===== src/rtl/vga_sync_if.sv =====
// Raster timing bundle shared by the sync generator and the renderers.
interface vga_sync_if;
    logic [9:0] hcount;
    logic [9:0] vcount;
    logic       hsync;
    logic       vsync;
    logic       video_on;
    logic       pix_en;
    logic       frame_start;

    modport master (
        output hcount, vcount, hsync, vsync,
        output video_on, pix_en, frame_start
    );

    modport slave (
        input hcount, vcount, hsync, vsync,
        input video_on, pix_en, frame_start
    );
endinterface


===== src/rtl/vga_sync.sv =====
// Raster timing generator: pixel-rate divider, h/v counters, sync decodes.
module vga_sync #(
    parameter int CLK_DIV  = 2,
    parameter int H_ACTIVE = 640,
    parameter int H_FP     = 16,
    parameter int H_SYNC   = 96,
    parameter int H_BP     = 48,
    parameter int V_ACTIVE = 480,
    parameter int V_FP     = 10,
    parameter int V_SYNC   = 2,
    parameter int V_BP     = 33
) (
    input  logic       clk,
    input  logic       rst,
    vga_sync_if.master vga
);
    localparam int H_TOTAL = H_ACTIVE + H_FP + H_SYNC + H_BP;
    localparam int V_TOTAL = V_ACTIVE + V_FP + V_SYNC + V_BP;

    if (H_TOTAL > 1024 || V_TOTAL > 1024) begin : g_bad_total
        $error("vga_sync: H_TOTAL/V_TOTAL exceed 1024");
    end
    if (CLK_DIV < 1 || CLK_DIV > 4) begin : g_bad_div
        $error("vga_sync: CLK_DIV must be 1..4");
    end

    localparam logic [1:0]  DIV_MAX = 2'(CLK_DIV - 1);
    localparam logic [9:0]  H_MAX   = 10'(H_TOTAL - 1);
    localparam logic [9:0]  V_MAX   = 10'(V_TOTAL - 1);
    localparam logic [10:0] HA      = 11'(H_ACTIVE);
    localparam logic [10:0] HS_B    = 11'(H_ACTIVE + H_FP);
    localparam logic [10:0] HS_E    = 11'(H_ACTIVE + H_FP + H_SYNC);
    localparam logic [10:0] VA      = 11'(V_ACTIVE);
    localparam logic [10:0] VS_B    = 11'(V_ACTIVE + V_FP);
    localparam logic [10:0] VS_E    = 11'(V_ACTIVE + V_FP + V_SYNC);

    logic [1:0] div_q, div_d;
    logic       pix_q, pix_d;
    logic [9:0] h_q, h_d;
    logic [9:0] v_q, v_d;
    logic       hs_q, hs_d;
    logic       vs_q, vs_d;
    logic       von_q, von_d;
    logic       fs_q, fs_d;

    logic [10:0] h_x;
    logic [10:0] v_x;

    always_comb begin
        div_d = (div_q == DIV_MAX) ? 2'd0 : div_q + 2'd1;
        pix_d = (div_q == DIV_MAX);
        h_d   = h_q;
        v_d   = v_q;
        if (pix_q) begin
            if (h_q == H_MAX) begin
                h_d = 10'd0;
                v_d = (v_q == V_MAX) ? 10'd0 : v_q + 10'd1;
            end else begin
                h_d = h_q + 10'd1;
            end
        end
        fs_d  = pix_q && (h_q == H_MAX) && (v_q == V_MAX);
        // Decode from next-state counts so flags line up with the counters.
        h_x   = {1'b0, h_d};
        v_x   = {1'b0, v_d};
        hs_d  = !((h_x >= HS_B) && (h_x < HS_E));
        vs_d  = !((v_x >= VS_B) && (v_x < VS_E));
        von_d = (h_x < HA) && (v_x < VA);
    end

    always_ff @(posedge clk) begin
        if (rst) begin
            div_q <= 2'd0;
            pix_q <= 1'b0;
            h_q   <= 10'd0;
            v_q   <= 10'd0;
            hs_q  <= 1'b1;
            vs_q  <= 1'b1;
            von_q <= 1'b1;
            fs_q  <= 1'b0;
        end else begin
            div_q <= div_d;
            pix_q <= pix_d;
            h_q   <= h_d;
            v_q   <= v_d;
            hs_q  <= hs_d;
            vs_q  <= vs_d;
            von_q <= von_d;
            fs_q  <= fs_d;
        end
    end

    assign vga.hcount      = h_q;
    assign vga.vcount      = v_q;
    assign vga.hsync       = hs_q;
    assign vga.vsync       = vs_q;
    assign vga.video_on    = von_q;
    assign vga.pix_en      = pix_q;
    assign vga.frame_start = fs_q;
endmodule


===== src/flat_wrapper.sv =====
// flat-port wrapper written by rule: the top's interface ports become plain ports
module vga_sync_flat 
#(
    parameter int CLK_DIV  = 2,
    parameter int H_ACTIVE = 640,
    parameter int H_FP     = 16,
    parameter int H_SYNC   = 96,
    parameter int H_BP     = 48,
    parameter int V_ACTIVE = 480,
    parameter int V_FP     = 10,
    parameter int V_SYNC   = 2,
    parameter int V_BP     = 33
)
  (clk, rst, vga_hcount, vga_vcount, vga_hsync, vga_vsync, vga_video_on, vga_pix_en, vga_frame_start);
  vga_sync_if vga_i ();
  input  logic clk;
  input  logic rst;
  output wire logic [$bits(vga_i.hcount)-1:0] vga_hcount;
  output wire logic [$bits(vga_i.vcount)-1:0] vga_vcount;
  output wire logic [$bits(vga_i.hsync)-1:0] vga_hsync;
  output wire logic [$bits(vga_i.vsync)-1:0] vga_vsync;
  output wire logic [$bits(vga_i.video_on)-1:0] vga_video_on;
  output wire logic [$bits(vga_i.pix_en)-1:0] vga_pix_en;
  output wire logic [$bits(vga_i.frame_start)-1:0] vga_frame_start;
  assign vga_hcount = vga_i.hcount;
  assign vga_vcount = vga_i.vcount;
  assign vga_hsync = vga_i.hsync;
  assign vga_vsync = vga_i.vsync;
  assign vga_video_on = vga_i.video_on;
  assign vga_pix_en = vga_i.pix_en;
  assign vga_frame_start = vga_i.frame_start;
  vga_sync #(.CLK_DIV(CLK_DIV), .H_ACTIVE(H_ACTIVE), .H_FP(H_FP), .H_SYNC(H_SYNC), .H_BP(H_BP), .V_ACTIVE(V_ACTIVE), .V_FP(V_FP), .V_SYNC(V_SYNC), .V_BP(V_BP)) u_core (.clk(clk), .rst(rst), .vga(vga_i));
endmodule

===== config.mk =====
export PLATFORM = ihp-sg13g2
export DESIGN_NAME = vga_sync_flat
export DESIGN_NICKNAME = d
export VERILOG_FILES = /design/src/rtl/vga_sync_if.sv /design/src/rtl/vga_sync.sv /design/src/flat_wrapper.sv
export SDC_FILE = /design/constraint.sdc
export NUM_CORES = 1
export LEC_CHECK = 0
export ABC_AREA = 0
export ABC_CLOCK_PERIOD_IN_PS = 1400
export BUFFER_PORTS_ARGS = -buffer_cell sg13g2_buf_4
export CORE_MARGIN = 20
export CORE_UTILIZATION = 50
export CTS_CLUSTER_SIZE = 8
export DETAILED_ROUTE_END_ITERATION = 12
export PLACE_DENSITY_LB_ADDON = 0.25
export SLEW_MARGIN = 25
export SYNTH_ARGS = -nofsm -noshare
export SYNTH_HDL_FRONTEND = slang
export SYNTH_SLANG_ARGS = --single-unit

===== constraint.sdc =====
create_clock -name clk -period 1.4 [get_ports clk]
set_input_delay 0.35 -clock clk [delete_from_list [all_inputs] [get_ports clk]]
set_output_delay 0.35 -clock clk [all_outputs]
set_load 0.005 [all_outputs]

===== ihp-sg13g2_excerpts/config.mk =====
# Some lines of ihp-sg13g2/config.mk
# The design's config.mk overrides what is set with ?=.
export DONT_USE_CELLS += \
sg13g2_lgcp_1 \
sg13g2_sighold \
sg13g2_slgcp_1 \
sg13g2_dfrbp_2
export MIN_ROUTING_LAYER    ?= Metal2
export MAX_ROUTING_LAYER    ?= Metal5

===== ihp-sg13g2_excerpts/tech.lef =====
# Some lines of ihp-sg13g2/lef/sg13g2_tech.lef
LAYER Metal1
  TYPE ROUTING ;
  DIRECTION HORIZONTAL ;
  PITCH 0.42 ;
  WIDTH 0.16 ;
END Metal1
LAYER Metal2
  TYPE ROUTING ;
  DIRECTION VERTICAL ;
  PITCH 0.48 ;
  WIDTH 0.20 ;
END Metal2
LAYER Metal3
  TYPE ROUTING ;
  DIRECTION HORIZONTAL ;
  PITCH 0.42 ;
  WIDTH 0.20 ;
END Metal3
LAYER Metal4
  TYPE ROUTING ;
  DIRECTION VERTICAL ;
  PITCH 0.48 ;
  WIDTH 0.20 ;
END Metal4
LAYER Metal5
  TYPE ROUTING ;
  DIRECTION HORIZONTAL ;
  PITCH 0.42 ;
  WIDTH 0.20 ;
END Metal5
# Some lines of ihp-sg13g2/lef/sg13g2_stdcell.lef
SITE CoreSite
  CLASS CORE ;
  SIZE 0.48 BY 3.78 ;
END CoreSite

===== ihp-sg13g2_excerpts/setRC.tcl =====
# Some lines of ihp-sg13g2/setRC.tcl
# Resistance in kohm and capacitance in pF, per um of wire. Final timing uses extracted values instead.
set_layer_rc -layer Metal2 -resistance 2.53519E-03 -capacitance 1.69121E-04
set_layer_rc -layer Metal3 -resistance 1.54329E-03 -capacitance 1.82832E-04
set_layer_rc -layer Metal4 -resistance 6.31424E-04 -capacitance 1.66454E-04
set_layer_rc -layer Metal5 -resistance 6.84051E-04 -capacitance 8.57431E-05
set_wire_rc -signal -resistance 2.07259E-03 -capacitance 1.73072E-04
set_wire_rc -clock -resistance 2.48603E-03 -capacitance 1.44812E-04

===== ihp-sg13g2_excerpts/cells.lib =====
/* An excerpt, not the whole library; the values are those that the flow read. Cells: for some kinds
   of gate, the type with the most total area after synthesis of the first run. It also covers part
   of the worst setup path after layout of the first run. Some of that path's arcs have their delay
   table, in full. Where several tables fit an arc's edges, the slowest sets its delay; tables that
   set no delay on this path are left out. Further tables are examples, with their first few index
   points only. Other cells, attributes and tables are omitted. */
/* ihp-sg13g2/lib/sg13g2_stdcell_typ_1p20V_25C.lib */
library (sg13g2_stdcell_typ_1p20V_25C) {
  delay_model : table_lookup;
  capacitive_load_unit (1,pf);
  leakage_power_unit : "1pW";
  time_unit : "1ns";
  voltage_unit : "1V";
  input_threshold_pct_fall : 50;
  input_threshold_pct_rise : 50;
  nom_temperature : 25;
  nom_voltage : 1.2;
  output_threshold_pct_fall : 50;
  output_threshold_pct_rise : 50;
  slew_lower_threshold_pct_fall : 20;
  slew_lower_threshold_pct_rise : 20;
  slew_upper_threshold_pct_fall : 80;
  slew_upper_threshold_pct_rise : 80;
  operating_conditions (sg13g2_stdcell_typ_1p20V_25C) {
    process : 1;
    temperature : 25;
    voltage : 1.2;
  }
  power_lut_template (POWER_7x7ds1) {
    variable_1 : input_transition_time;
    variable_2 : total_output_net_capacitance;
  }
  lu_table_template (TIMING_DELAY_7x7ds1) {
    variable_1 : input_net_transition;
    variable_2 : total_output_net_capacitance;
  }
  power_lut_template (passive_POWER_7x1ds1) {
    variable_1 : input_transition_time;
  }
  cell (sg13g2_dfrbpq_1) {
    area : 48.9888;
    cell_leakage_power : 510.516;
    pin (Q) {
      direction : "output";
      function : "IQ";
      max_capacitance : 0.3;
      timing () {
        related_pin : "CLK";
        timing_sense : non_unate;
        timing_type : rising_edge;
        cell_rise (TIMING_DELAY_7x7ds1) {
          index_1 ("0.0186, 0.0966, 0.174, 0.3294, 0.6408, 1.263, 2.5074");
          index_2 ("0.001, 0.0234, 0.039, 0.0648, 0.108, 0.18, 0.3");
          values ( \
            "0.156312, 0.221556, 0.264872, 0.336742, 0.456284, 0.655461, 0.98727", \
            "0.193883, 0.259702, 0.303134, 0.374646, 0.494267, 0.693571, 1.02603", \
            "0.219552, 0.28525, 0.328671, 0.400172, 0.519756, 0.718981, 1.05283", \
            "0.258003, 0.323679, 0.367198, 0.438686, 0.558207, 0.75734, 1.0894", \
            "0.313349, 0.378983, 0.422406, 0.494019, 0.613563, 0.812697, 1.14462", \
            "0.389671, 0.455303, 0.498808, 0.570266, 0.689911, 0.889149, 1.22102", \
            "0.492522, 0.55849, 0.601935, 0.673454, 0.793027, 0.992345, 1.32417" \
          );
        }
      }
    }
    pin (CLK) {
      direction : "input";
      capacitance : 0.00276968;
      internal_power () {
        rise_power (passive_POWER_7x1ds1) {
          index_1 ("0.0186, 0.0966, 0.174");
          values ( \
            "0.0110468, 0.0106605, 0.0106869" \
          );
        }
      }
    }
    pin (D) {
      direction : "input";
      capacitance : 0.00141962;
    }
    pin (RESET_B) {
      direction : "input";
      capacitance : 0.00508666;
    }
    ff (IQ,IQN) {
      clear : "RESET_B'";
      clocked_on : "CLK";
      next_state : "D";
    }
  }
  cell (sg13g2_nand4_1) {
    area : 10.8864;
    cell_leakage_power : 91.5718;
    pin (Y) {
      direction : "output";
      function : "!(A*B*C*D)";
      max_capacitance : 0.3;
    }
    pin (A) {
      direction : "input";
      capacitance : 0.00287103;
    }
    pin (B) {
      direction : "input";
      capacitance : 0.00301034;
    }
    pin (C) {
      direction : "input";
      capacitance : 0.00302907;
    }
    pin (D) {
      direction : "input";
      capacitance : 0.00299934;
    }
  }
  cell (sg13g2_nor2_1) {
    area : 7.2576;
    cell_leakage_power : 82.9235;
    pin (Y) {
      direction : "output";
      function : "!(A+B)";
      max_capacitance : 0.3;
      internal_power () {
        related_pin : "B";
        rise_power (POWER_7x7ds1) {
          index_1 ("0.0186, 0.0966");
          index_2 ("0.001, 0.0234");
          values ( \
            "0.00214703, 0.00254861", \
            "0.00206685, 0.00230515" \
          );
        }
      }
    }
    pin (A) {
      direction : "input";
      capacitance : 0.00304068;
    }
    pin (B) {
      direction : "input";
      capacitance : 0.00291906;
    }
  }
  cell (sg13g2_xor2_1) {
    area : 14.5152;
    cell_leakage_power : 184.817;
    pin (X) {
      direction : "output";
      function : "(A^B)";
      max_capacitance : 0.3;
      timing () {
        related_pin : "A";
        timing_sense : positive_unate;
        timing_type : combinational;
        when : "!B";
        cell_rise (TIMING_DELAY_7x7ds1) {
          index_1 ("0.0186, 0.0966, 0.174, 0.3294, 0.6408, 1.263, 2.5074");
          index_2 ("0.001, 0.0234, 0.039, 0.0648, 0.108, 0.18, 0.3");
          values ( \
            "0.0718354, 0.20564, 0.296091, 0.445045, 0.694123, 1.10901, 1.8009", \
            "0.108702, 0.241829, 0.332504, 0.481608, 0.731002, 1.14627, 1.83807", \
            "0.133612, 0.266107, 0.356604, 0.505868, 0.755481, 1.17018, 1.86198", \
            "0.170334, 0.302101, 0.392365, 0.541445, 0.790967, 1.2063, 1.8977", \
            "0.222817, 0.356297, 0.446345, 0.594935, 0.844276, 1.25952, 1.95092", \
            "0.293503, 0.432867, 0.521934, 0.669898, 0.91868, 1.33356, 2.0253", \
            "0.387629, 0.541088, 0.629822, 0.776436, 1.02483, 1.43892, 2.13028" \
          );
        }
      }
    }
    pin (A) {
      direction : "input";
      capacitance : 0.00574527;
    }
    pin (B) {
      direction : "input";
      capacitance : 0.00513561;
    }
  }
}

# ---- Yosys cells after proc, flatten, opt, wreduce, memory -nomap -nowiden
# Index checks and enable logic that the tools add are counted.
dict set report totals {
  regBits 27
  out_inout_bits 25
}
dict set report op_classes {
  addsub 3
  n_lt_le_gt_ge 6
  n_eq_ne 3
  mux 5
  reduce_logical 8
}
# cell count
set ops {}
lappend ops {{$mux W10} 5}
lappend ops {{$add A10 B1 Y10 const B} 2}
lappend ops {{$eq A10 B10 Y1 const B} 2}
lappend ops {{$lt A10 B10 Y1 const B} 2}
lappend ops {{$lt A10 B9 Y1 const B} 2}
lappend ops {{$ge A10 B10 Y1 const B} 1}
lappend ops {{$ge A10 B9 Y1 const B} 1}
lappend ops {{$logic_and A1 B1 Y1} 5}
lappend ops {{$add A2 B1 Y2 const B} 1}
lappend ops {{$eq A2 B1 Y1 const B} 1}
lappend ops {{$logic_not A1 Y1} 2}
lappend ops {{$reduce_or A2 Y1} 1}

# ---- Longest topological paths before layout
# Gate-level depths: netlist of the first run.
dict set report depth {
  ltp_word 7
  mapped_depth 8
}

# ---- Least setup slack after synthesis of the first run
# No wires, ideal clock.
dict set report synth_timing {
  path_type {flip-flop to flip-flop}
  start {reg u_core.h_q[0] (netlist: u_core.vga.hcount[0])}
  end {reg u_core.von_q (netlist: u_core.vga.video_on)}
  arrival_time_ns 1.238
  setup_slack_ns 0.029
  path_stages_with_launch 9
  path_buffers 2
  path_cell_list {dfrbpq_1 -> and4_1 -> buf_4 -> nand3_1 -> buf_4 -> nor4_2 -> xor2_1 -> and4_1 -> a221oi_1}
}
dict set report synth_between {
  elab_chain_len 5
}
# item line
set synth_lines {}
lappend synth_lines {{from (decl)} vga_sync.sv:39} ;# logic [9:0] h_q, h_d;
lappend synth_lines {{from (signal assigned)} vga_sync.sv:75} ;# h_q <= 10'd0;
lappend synth_lines {{from (signal assigned)} vga_sync.sv:84} ;# h_q <= h_d;
lappend synth_lines {{$add A10 B1 Y10 / $eq A10 B10 Y1 (equally long branches)} {vga_sync.sv:59, vga_sync.sv:55}}
lappend synth_lines {{$mux W10} vga_sync.sv:55} ;# if (h_q == H_MAX) begin
lappend synth_lines {{$mux W10} vga_sync.sv:54} ;# if (pix_q) begin
lappend synth_lines {{$lt A10 B10 Y1 / $lt A10 B9 Y1 (equally long branches)} vga_sync.sv:68} ;# von_d = (h_x < HA) && (v_x < VA);
lappend synth_lines {{$logic_and A1 B1 Y1 (*)} vga_sync.sv:68}
lappend synth_lines {{to (signal assigned)} vga_sync.sv:88} ;# von_q <= von_d;
lappend synth_lines {{to (decl)} vga_sync.sv:43} ;# logic von_q, von_d;
# Every way passes the cells marked *; elsewhere a longest branch is shown, timed or not.
# A chain may end at the register's enable or synchronous reset.

# ---- Worst setup path after layout of the first run
dict set report layout_timing {
  start {reg u_core.h_q[2] (netlist: u_core.vga.hcount[2])}
  end {reg u_core.von_q (netlist: u_core.vga.video_on)}
}
# Same word-level chain as after synthesis.

# ---- The excerpt's cells in the synthesized netlist of the first run
# lib_cell count total_area_um2
set synth_cell_usage {}
lappend synth_cell_usage {dfrbpq_1 27 1322.7}
lappend synth_cell_usage {nor2_1 21 152.4}
lappend synth_cell_usage {xor2_1 10 145.2}
lappend synth_cell_usage {nand4_1 8 87.1}
lappend synth_cell_usage {{other types (24)} 76 780.2}
lappend synth_cell_usage {total 142 2487.5}

# ---- Cell delays on the worst setup path of the routed design of the first run
# Loads are pin plus wire capacitance. Wire resistance can move a delay away from a plain table lookup.
dict set report layout_launch {
  path_type {flip-flop to flip-flop}
  launch_clk_at_ns 0.1920
}
# lib_cell pins edge_in_out wire_delay_in_ns input_slew_ns load_cap_pF cell_delay_ns
set layout_arcs {}
lappend layout_arcs {dfrbpq_1 {CLK -> Q} {rise -> rise} 0.0000 0.0473 0.0070 0.1878}
lappend layout_arcs {and4_1 {D -> X} {rise -> rise} 0.0000 0.0389 0.0089 0.1762}
lappend layout_arcs {nand3_1 {A -> Y} {rise -> fall} 0.0001 0.0594 0.0145 0.1431}
lappend layout_arcs {buf_2 {A -> X} {fall -> fall} 0.0002 0.1419 0.0105 0.1245}
lappend layout_arcs {nor4_2 {C -> Y} {fall -> rise} 0.0001 0.0328 0.0120 0.1618}
lappend layout_arcs {xor2_1 {A -> X} {rise -> rise} 0.0001 0.1762 0.0052 0.1592}
lappend layout_arcs {and4_1 {C -> X} {rise -> rise} 0.0001 0.0818 0.0089 0.1879}
lappend layout_arcs {a221oi_1 {A2 -> Y} {rise -> fall} 0.0001 0.0609 0.0026 0.0805}
dict set report layout_capture {
  arrival_time_ns 1.4139
  required_ns 1.4657
  setup_slack_ns 0.0519
}

==> results of run 1 <==
-- stage by stage --
step	TNS (ns)	total power [mW]	cells	util	setup WS, ns
after floorplan	0	1.07	168	-	0.0288
after global placement	0	1.08	206	0.692	0.0897
after detailed placement	0	1.08	206	0.692	0.0521
after CTS	0	1.37	212	0.710	0.00846
after global routing	-0.0160	1.40	215	0.719	-0.0149
final	0	1.36	215	0.719	0.0519
-- cell families (layout without fill, tap and decap cells) --
kind of cell    after synthesis  after routing  share of synthesized area
flops                        27             27                      0.532
other cells                   1             27                    0.00292
simple gates                 73             73                      0.272
xor+xnor                     18             18                      0.105
buf+inv                      12             59                     0.0416
compound gates               10             10                     0.0394
mux                           1              1                    0.00729
-- power by group --
part / internal, mW / total [mW] / switching, mW
clock network: 0.134 / 0.289 / 0.155
logic: 0.0111 / 0.0324 / 0.0213
registers: 1.03 / 1.04 / 0.00159
-- final cells by class --
| type | instances | area [um2] | share of cell area |
|---|---|---|---|
| Clock buffer | 5 | 72.6 | 0.0224 |
| Clock inverter | 1 | 5.44 | 0.00168 |
| Inverter | 5 | 27.2 | 0.00841 |
| Multi-Input combinational cell | 102 | 1060 | 0.328 |
| Sequential cell | 27 | 1320 | 0.409 |
| Tie cell | 27 | 196 | 0.0605 |
| Timing Repair Buffer | 48 | 552 | 0.170 |
-- cells in the mapped netlist --
master and n:
nor2b_1 4, and2_1 5, and3_1 1, xnor2_1 8, nand2b_1 1, nand3_1 9, a221oi_1 1, or2_1 1
dfrbpq_1 27, nand2_1 6, buf_1 2, buf_2 2, a22oi_1 1, o21ai_1 2, a21oi_1 6, mux2_1 1
nor2_1 21, tiehi 1, nor2_2 1, and4_1 4, nand3b_1 1, buf_4 3, nor4_1 3, nor3_1 7
nor4_2 1, nand4_1 8, inv_1 5, xor2_1 10
-- worst min-delay path by stage --
stage,slack [ns],end,start,depth (start not counted)
2_1_floorplan,0.23,u_core.vga.pix_en,u_core.div_q[1],1
3_3_place_gp,0.24,u_core.vga.pix_en,u_core.div_q[1],1
3_5_place_dp,0.24,u_core.vga.pix_en,u_core.div_q[1],1
4_1_cts,0.26,u_core.vga.pix_en,u_core.div_q[1],1
5_1_grt,0.28,u_core.vga.pix_en,u_core.div_q[1],1
6_report,0.26,u_core.vga.pix_en,u_core.div_q[1],1
-- critical path: cells and delay by family, from the launching register on --
family | cells | cell delay (ns)
simple gates | 4 | 0.67
flops | 1 | 0.19
xor+xnor | 1 | 0.16
buf+inv | 1 | 0.12
compound gates | 1 | 0.08
-- registers in the layout, summed over array words and instances (netlist names) --
name and count:
u_core.div_q 2, u_core.vga.pix_en 1, u_core.vga.video_on 1, u_core.vga.hcount 10, u_core.vga.hsync 1, u_core.vga.vcount 10, u_core.vga.vsync 1, u_core.vga.frame_start 1
-- timing repair --
action                                  in CTS  in global routing
resized for setup                            0                  5
endpoints found under the setup margin       0                  8
setup buffers                                0                  3
-- per-layer routing --
layer,up-vias,share of wire
Metal1,625,-
Metal2,513,0.56
Metal3,12,0.43
Metal4,0,0.0092
Metal5,-,0
==> impl_metrics.env, run 1 <==
export IMPL_outcome="finished clean"
export IMPL_metal3_length_um=1920
export IMPL_drt_first_pass_iters=6
export IMPL_reg2reg_slack_ns=0.05
export IMPL_r2r_cells=7
export IMPL_synth_top_area_share=0.532
export IMPL_ant_nets=0
export IMPL_max_freq_mhz=742
export IMPL_min_period_ns=1.35
export IMPL_portBuffers=26
export IMPL_final_setup_viol_count=0
export IMPL_dp_hpwl_um=3520
export IMPL_wl_metal4_um=41
export IMPL_numClockSinks=27
export IMPL_gp_congestion=0.501
export IMPL_die_w_um=111
export IMPL_ctsHoldBuffers=0
export IMPL_syn_cell_area_mm2=0.00249
export IMPL_crit_arrival_ns=1.41
export IMPL_tightest_slew_ns=0.212
export IMPL_relSlewSlack=0.916
export IMPL_worst_r2r_endpoint="u_core.vga.video_on"
export IMPL_clkLatencyLatePin_ns=0.19
export IMPL_synthDistinctLibCells=28
export IMPL_end_kind="register"
export IMPL_wire_per_inst_um=20.8
export IMPL_cp_max_fo=4
export IMPL_cts_root_buf="buf_4"
export IMPL_synthCells=142
export IMPL_routed_via_density=5.35
export IMPL_power_density_mw_per_mm2=419
export IMPL_drv_cap=0
export IMPL_grt_util_metal2=0.141
export IMPL_synth_avg_cell_area_um2=17.5
export IMPL_wl_um=4470
export IMPL_overflow=0
export IMPL_htree_num_levels=2
export IMPL_yosysTopAreaCell="dfrbpq_1"
export IMPL_crit_start="u_core.vga.hcount[2]"
export IMPL_nWellTaps=0
export IMPL_grt_use_total=0.0538
export IMPL_numCtsBuffers=5
export IMPL_cts_tree="built"
export IMPL_hold_path_class="register to register"
export IMPL_fin_crit_sh=0.963
export IMPL_vias=1150
export IMPL_hold_ws_ns=0.258
export IMPL_hold_viol_final=0
export IMPL_top_usage_layer="Metal2"
export IMPL_floorplan_initialDensity=0.552
export IMPL_critPathLaunchType="register"
export IMPL_slew_violations=0
export IMPL_drt_iter0_markers=123
export IMPL_dpl_cell_area_mm2=0.00312
export IMPL_area_delta_synth_final_pct=30.1
export IMPL_drt_metal2_wl_um=2510
export IMPL_clockBufferDepth=2
export IMPL_grt_pass1_wl_um=7390
export IMPL_die_height_um=111
export IMPL_synth_seq_cells=27
export IMPL_io_pins=27
export IMPL_final_common_cell="buf_4"
export IMPL_drv_fanout=0
export IMPL_metal3_usage=0.0818
export IMPL_core_area_mm2=0.00450
export IMPL_critPathMaxStageDelay_ns=0.19
export IMPL_ys_warn_count=1
export IMPL_crit_chain="and4_1 > nand3_1 > buf_2 > nor4_2 > xor2_1 > and4_1 > a221oi_1"
export IMPL_cp_slowest_cell="dfrbpq_1"
export IMPL_die_area_mm2=0.0122
export IMPL_drive_gt1_frac=0.186
export IMPL_num_rows=17
export IMPL_num_antenna_cells=0
export IMPL_skew_ns=0.00330
export IMPL_rr_startpoint="u_core.vga.hcount[2]"
export IMPL_fin_area_mm2=0.00324
export IMPL_crit_top_cell="and4_1"
export IMPL_peakVddDrop_mv=3.89
export IMPL_layout_common_cells="32 x buf_4, 27 x dfrbpq_1, 27 x tiehi"
export IMPL_grt_pass1_vias=1213
export IMPL_rsz0062_at_grt="yes"
export IMPL_synth_area_leaders="dfrbpq_1 53%, nor2_1 6.1%, xor2_1 5.8%"
export IMPL_drc=0
export IMPL_grt_max_degree=9
export IMPL_synth_seq_area_share=0.532
export IMPL_leakage_nw=95.1
export IMPL_final_nets=218
export IMPL_worstSetupEndpoint="u_core.vga.video_on"
export IMPL_cp_required_ns=1.47
export IMPL_grt_metal4_usage=0
export IMPL_fillers=218
export IMPL_clk_pin_slew_ns=0.05
export IMPL_crit_type="register to register"
export IMPL_grt_antenna_before_repair=0
Note: power is estimated with default switching activity, not from simulation.
==> inputs of run 2 (changes only) <==
--- a/config.mk
+++ b/config.mk
@@ -8,10 +8,13 @@
 export ABC_AREA = 0
 export ABC_CLOCK_PERIOD_IN_PS = 1400
 export BUFFER_PORTS_ARGS = -buffer_cell sg13g2_buf_4
+export CAP_MARGIN = 20
 export CORE_MARGIN = 20
 export CORE_UTILIZATION = 50
 export CTS_CLUSTER_SIZE = 8
 export DETAILED_ROUTE_END_ITERATION = 12
+export GPL_ROUTABILITY_DRIVEN = 0
+export GPL_TIMING_DRIVEN = 0
 export PLACE_DENSITY_LB_ADDON = 0.25
 export SLEW_MARGIN = 25
 export SYNTH_ARGS = -nofsm -noshare
==> impl_metrics.env, run 2 (synthesized netlist as in run 1, its figures left out) <==
export IMPL_drt_iter0_markers=123
export IMPL_peakVddDrop_mv=5.26
export IMPL_num_rows=17
export IMPL_cp_required_ns=1.46
export IMPL_numClockSinks=27
export IMPL_grt_use_total=0.0515
export IMPL_critPathMaxStageDelay_ns=0.20
export IMPL_wl_um=4480
export IMPL_num_antenna_cells=0
export IMPL_drive_gt1_frac=0.221
export IMPL_cp_slowest_cell="dfrbpq_2"
export IMPL_fin_area_mm2=0.00331
export IMPL_swShare=0.131
export IMPL_floorplan_initialDensity=0.552
export IMPL_die_height_um=111
export IMPL_final_nets=220
export IMPL_drc=0
export IMPL_slew_violations=0
export IMPL_postLayoutCoreUtil=0.735
export IMPL_cp_max_fo=5
export IMPL_hold_path_class="register to register"
export IMPL_grt_antenna_before_repair=0
export IMPL_routed_via_density=5.47
export IMPL_power_density_mw_per_mm2=411
export IMPL_crit_type="register to register"
export IMPL_fin_setup_tns_ns=0
export IMPL_crit_top_cell="and4_1"
export IMPL_tightest_slew_ns=0.220
export IMPL_critPathTopFamily="simple AND/OR/NAND/NOR gates"
export IMPL_portBuffers=26
export IMPL_p_int_mw=1.18
export IMPL_clk_pin_slew_ns=0.05
export IMPL_rsz0062_at_grt="yes"
export IMPL_crit_chain="and4_1 > buf_8 > nand3_1 > buf_4 > buf_1 > nor3_2 > nand2b_1 > and4_1 > a221oi_1"
export IMPL_skew_ns=0.00397
export IMPL_dpl_cell_area_mm2=0.00309
export IMPL_clkLatencyLatePin_ns=0.19
export IMPL_outcome="finished clean"
export IMPL_place_ws_ns=-0.181
export IMPL_crit_arrival_ns=1.45
export IMPL_drv_fanout=0
export IMPL_vias=1188
export IMPL_area_delta_synth_final_pct=33.0
export IMPL_layout_setup_ws_ns=0.0134
export IMPL_die_w_um=111
export IMPL_grt_max_degree=9
export IMPL_ant_nets=0
export IMPL_end_kind="register"
export IMPL_grt_pass1_wl_um=7130
export IMPL_fin_crit_sh=0.990
export IMPL_leakage_nw=93.1
export IMPL_numCtsBuffers=5
export IMPL_relSlewSlack=0.912
export IMPL_io_pins=27
export IMPL_drv_cap=0
export IMPL_max_freq_mhz=721
export IMPL_p_seq_frac=0.764
export IMPL_final_common_cell="buf_4"
export IMPL_switchingPower_mw=0.177
export IMPL_layout_common_cells="33 x buf_4, 27 x tiehi, 23 x dfrbpq_1"
export IMPL_clockBufferDepth=2
export IMPL_cts_root_buf="buf_4"
export IMPL_hold_viol_final=0
export IMPL_clkPwrFrac=0.211
export IMPL_reg2reg_slack_ns=0.01
export IMPL_grt_pass1_vias=1181
export IMPL_cts_tree="built"
export IMPL_overflow=0
export IMPL_pwr_share_comb=0.026
export IMPL_drt_first_pass_iters=4
export IMPL_nWellTaps=0
export IMPL_path_buf_inv=3
export IMPL_die_area_mm2=0.0122
export IMPL_dp_hpwl_um=3370
export IMPL_final_setup_viol_count=0
export IMPL_core_area_mm2=0.00450
export IMPL_wire_per_inst_um=20.6
export IMPL_critPathLaunchType="register"
export IMPL_min_period_ns=1.39
export IMPL_htree_num_levels=2
==> run 2: stage by stage <==
stage | hold WS [ns] | std cells | power (mW)
floorplan | 0.234 | 168 | 1.07
global placement | 0.241 | 194 | 1.08
global route | 0.285 | 217 | 1.40
detailed placement | 0.248 | 199 | 1.08
finish | 0.260 | 217 | 1.36
CTS | 0.263 | 209 | 1.36
==> run 2: cell type report <==
cell class	count	area, um2
timing repair buffer	43	519
tie	27	196
multi-input combinational	102	1070
buffer	7	87.1
fill	212	1190
sequential	27	1330
clock inverter	1	5.44
clock buffer	5	72.6
inverter	5	27.2
==> run 2: power by group through the flow <==
stage | registers, mW | logic (mW) | clock network [mW]
after detailed placement | 1.05 | 0.0285 | 0
after floorplan | 1.05 | 0.0168 | 0
final | 1.04 | 0.0349 | 0.287
after global placement | 1.05 | 0.0265 | 0
after global routing | 1.04 | 0.0391 | 0.324
after CTS | 1.04 | 0.0286 | 0.295
==> run 2: repair_timing <==
item | 4_1_cts | 5_1_grt
resized for setup | 7 | 6
setup endpoints to repair | 9 | 9
pin swaps | 3 | 7
setup buffers | 4 | 8
gates cloned | 0 | 0
hold buffers | 0 | 0
==> run 2: path summary, 6_finish.rpt <==
| path | end | from | cells past startpoint |
|---|---|---|---|
| worst min-delay path | u_core.vga.pix_en | u_core.div_q[1] | 1 |
| worst max-delay path | u_core.vga.video_on | u_core.vga.hcount[0] | 9 |
| worst max register to register | u_core.vga.video_on | u_core.vga.hcount[0] | 9 |
| worst min register to register | u_core.vga.pix_en | u_core.div_q[1] | 1 |
==> run 2: metal layers <==
| metal | part of all wire | vias to the layer above | routed length [um] | track usage |
|---|---|---|---|---|
| Metal1 | - | 631 | - | - |
| Metal2 | 0.55 | 519 | 2480 | 0.132 |
| Metal3 | 0.40 | 38 | 1810 | 0.0803 |
| Metal4 | 0.044 | 0 | 195 | 0 |
| Metal5 | 0 | - | 0 | 0 |
==> inputs of run 3 (changes only) <==
--- a/config.mk
+++ b/config.mk
@@ -9,7 +9,7 @@
 export ABC_CLOCK_PERIOD_IN_PS = 1400
 export BUFFER_PORTS_ARGS = -buffer_cell sg13g2_buf_4
 export CAP_MARGIN = 20
-export CORE_MARGIN = 20
+export CORE_MARGIN = 35
 export CORE_UTILIZATION = 50
 export CTS_CLUSTER_SIZE = 8
 export DETAILED_ROUTE_END_ITERATION = 12
==> impl_metrics.env, run 3 (synthesized netlist as in run 1, its figures left out) <==
export IMPL_outcome="finished clean"
export IMPL_grt_max_degree=9
export IMPL_clk_pin_slew_ns=0.05
export IMPL_wl_metal4_um=225
export IMPL_drive_gt1_frac=0.228
export IMPL_relSlewSlack=0.903
export IMPL_leakage_nw=95.0
export IMPL_fin_area_mm2=0.00332
export IMPL_dp_hpwl_um=3930
export IMPL_hold_path_class="register to register"
export IMPL_peakVddDrop_mv=4.48
export IMPL_clockBufferDepth=2
export IMPL_area_delta_synth_final_pct=33.4
export IMPL_io_pins=27
export IMPL_tightest_slew_ns=0.243
export IMPL_switchingPower_mw=0.174
export IMPL_skew_ns=0.00326
export IMPL_metal3_length_um=2140
export IMPL_swShare=0.129
export IMPL_cp_required_ns=1.46
export IMPL_cts_root_buf="buf_4"
export IMPL_ant_nets=0
export IMPL_drv_fanout=0
export IMPL_p_int_mw=1.18
export IMPL_min_period_ns=1.40
export IMPL_routed_via_density=5.33
export IMPL_pwr_share_comb=0.026
export IMPL_p_seq_frac=0.765
export IMPL_hold_viol_final=0
export IMPL_ctsHoldBuffers=0
export IMPL_vias=1168
export IMPL_nWellTaps=0
export IMPL_max_freq_mhz=715
export IMPL_fin_setup_tns_ns=0
export IMPL_num_rows=17
export IMPL_final_nets=222
export IMPL_dpl_cell_area_mm2=0.00309
export IMPL_rsz0062_at_grt="yes"
export IMPL_die_w_um=141
export IMPL_cp_max_fo=8
export IMPL_final_common_cell="buf_4"
export IMPL_drv_cap=0
export IMPL_drt_iter0_markers=33
export IMPL_layout_common_cells="34 x buf_4, 27 x tiehi, 23 x dfrbpq_1"
export IMPL_drt_first_pass_iters=4
export IMPL_clkPwrFrac=0.209
export IMPL_core_area_mm2=0.00450
export IMPL_numClockSinks=27
export IMPL_wire_per_inst_um=22.3
export IMPL_power_density_mw_per_mm2=409
export IMPL_crit_type="register to register"
export IMPL_cts_tree="built"
export IMPL_num_antenna_cells=0
export IMPL_drt_metal2_wl_um=2520
export IMPL_slew_violations=0
export IMPL_final_setup_viol_count=0
export IMPL_clkLatencyLatePin_ns=0.19
export IMPL_die_height_um=141
export IMPL_fin_crit_sh=0.998
export IMPL_crit_arrival_ns=1.45
export IMPL_grt_pass1_vias=1201
export IMPL_grt_use_total=0.0347
export IMPL_portBuffers=26
export IMPL_grt_antenna_before_repair=0
export IMPL_grt_pass1_wl_um=7730
export IMPL_overflow=0
export IMPL_floorplan_initialDensity=0.552
export IMPL_postLayoutCoreUtil=0.737
export IMPL_hold_ws_ns=0.261
export IMPL_end_kind="register"
export IMPL_numCtsBuffers=5
export IMPL_htree_num_levels=2
export IMPL_drc=0
export IMPL_critPathLaunchType="register"
export IMPL_fillers=198
export IMPL_finalPower_mw=1.36
export IMPL_die_area_mm2=0.0198
export IMPL_wl_um=4890
run 3: cell types whose count changed in the layout (fill, tap and decap cells not counted), sizes merged:
cell  change
buf       +2
run 3: layer usage:
metal | part of all wire | track usage
Metal3 | 0.44 | 0.0570
Metal2 | 0.52 | 0.0825
Metal4 | 0.046 | 0.00225
Metal5 | 0 | 0
run 3: power groups by stage:
stage                     registers (mW)  logic, mW  clock network, mW
after floorplan                     1.05     0.0168                  0
after CTS                           1.04     0.0338              0.295
final                               1.04     0.0358              0.283
after global placement              1.05     0.0269                  0
after detailed placement            1.05     0.0293                  0
after global routing                1.04     0.0404              0.318
run 3: worst paths after layout:
kind | slack, ns | startpoint | end | depth (start not counted)
setup / recovery | 0.002 | u_core.vga.hcount[9] | u_core.vga.video_on | 8
hold / removal | 0.26 | u_core.div_q[1] | u_core.vga.pix_en | 1
setup reg to reg | 0.002 | u_core.vga.hcount[9] | u_core.vga.video_on | 8
hold reg to reg | 0.26 | u_core.div_q[1] | u_core.vga.pix_en | 1
run 3: what timing repair did:
action                     in CTS  in global routing
pin swaps                       6                  5
gates cloned                    0                  0
setup endpoints to repair       9                  9
setup buffers                   8                  6
resized for setup               9                  4
run 3: cell type report:
cell class	instances	area, um2	area share
flip-flops and latches	27	1330	0.401
multi-input cells	102	1070	0.323
repair buffers	45	530	0.160
tie cells	27	196	0.0590
plain buffers	7	85.3	0.0257
clock buffers	5	72.6	0.0219
inverters	5	27.2	0.00820
clock inverters	1	5.44	0.00164
run 3: critical path, cell delays in order, from the launching register on:
cell	delay, ns
dfrbpq_1	0.19
buf_4	0.09
buf_2	0.11
nand4_1	0.14
buf_1	0.11
nor4_2	0.18
xor2_1	0.14
and4_1	0.20
a221oi_1	0.10
run 3: through the flow:
stage / cells / worst slack (ns)
after global placement: 194 / -0.117
after global routing: 219 / -0.0849
after detailed placement: 199 / -0.203
after floorplan: 168 / 0.0288
final: 219 / 0.00218
after CTS: 213 / 0.00231
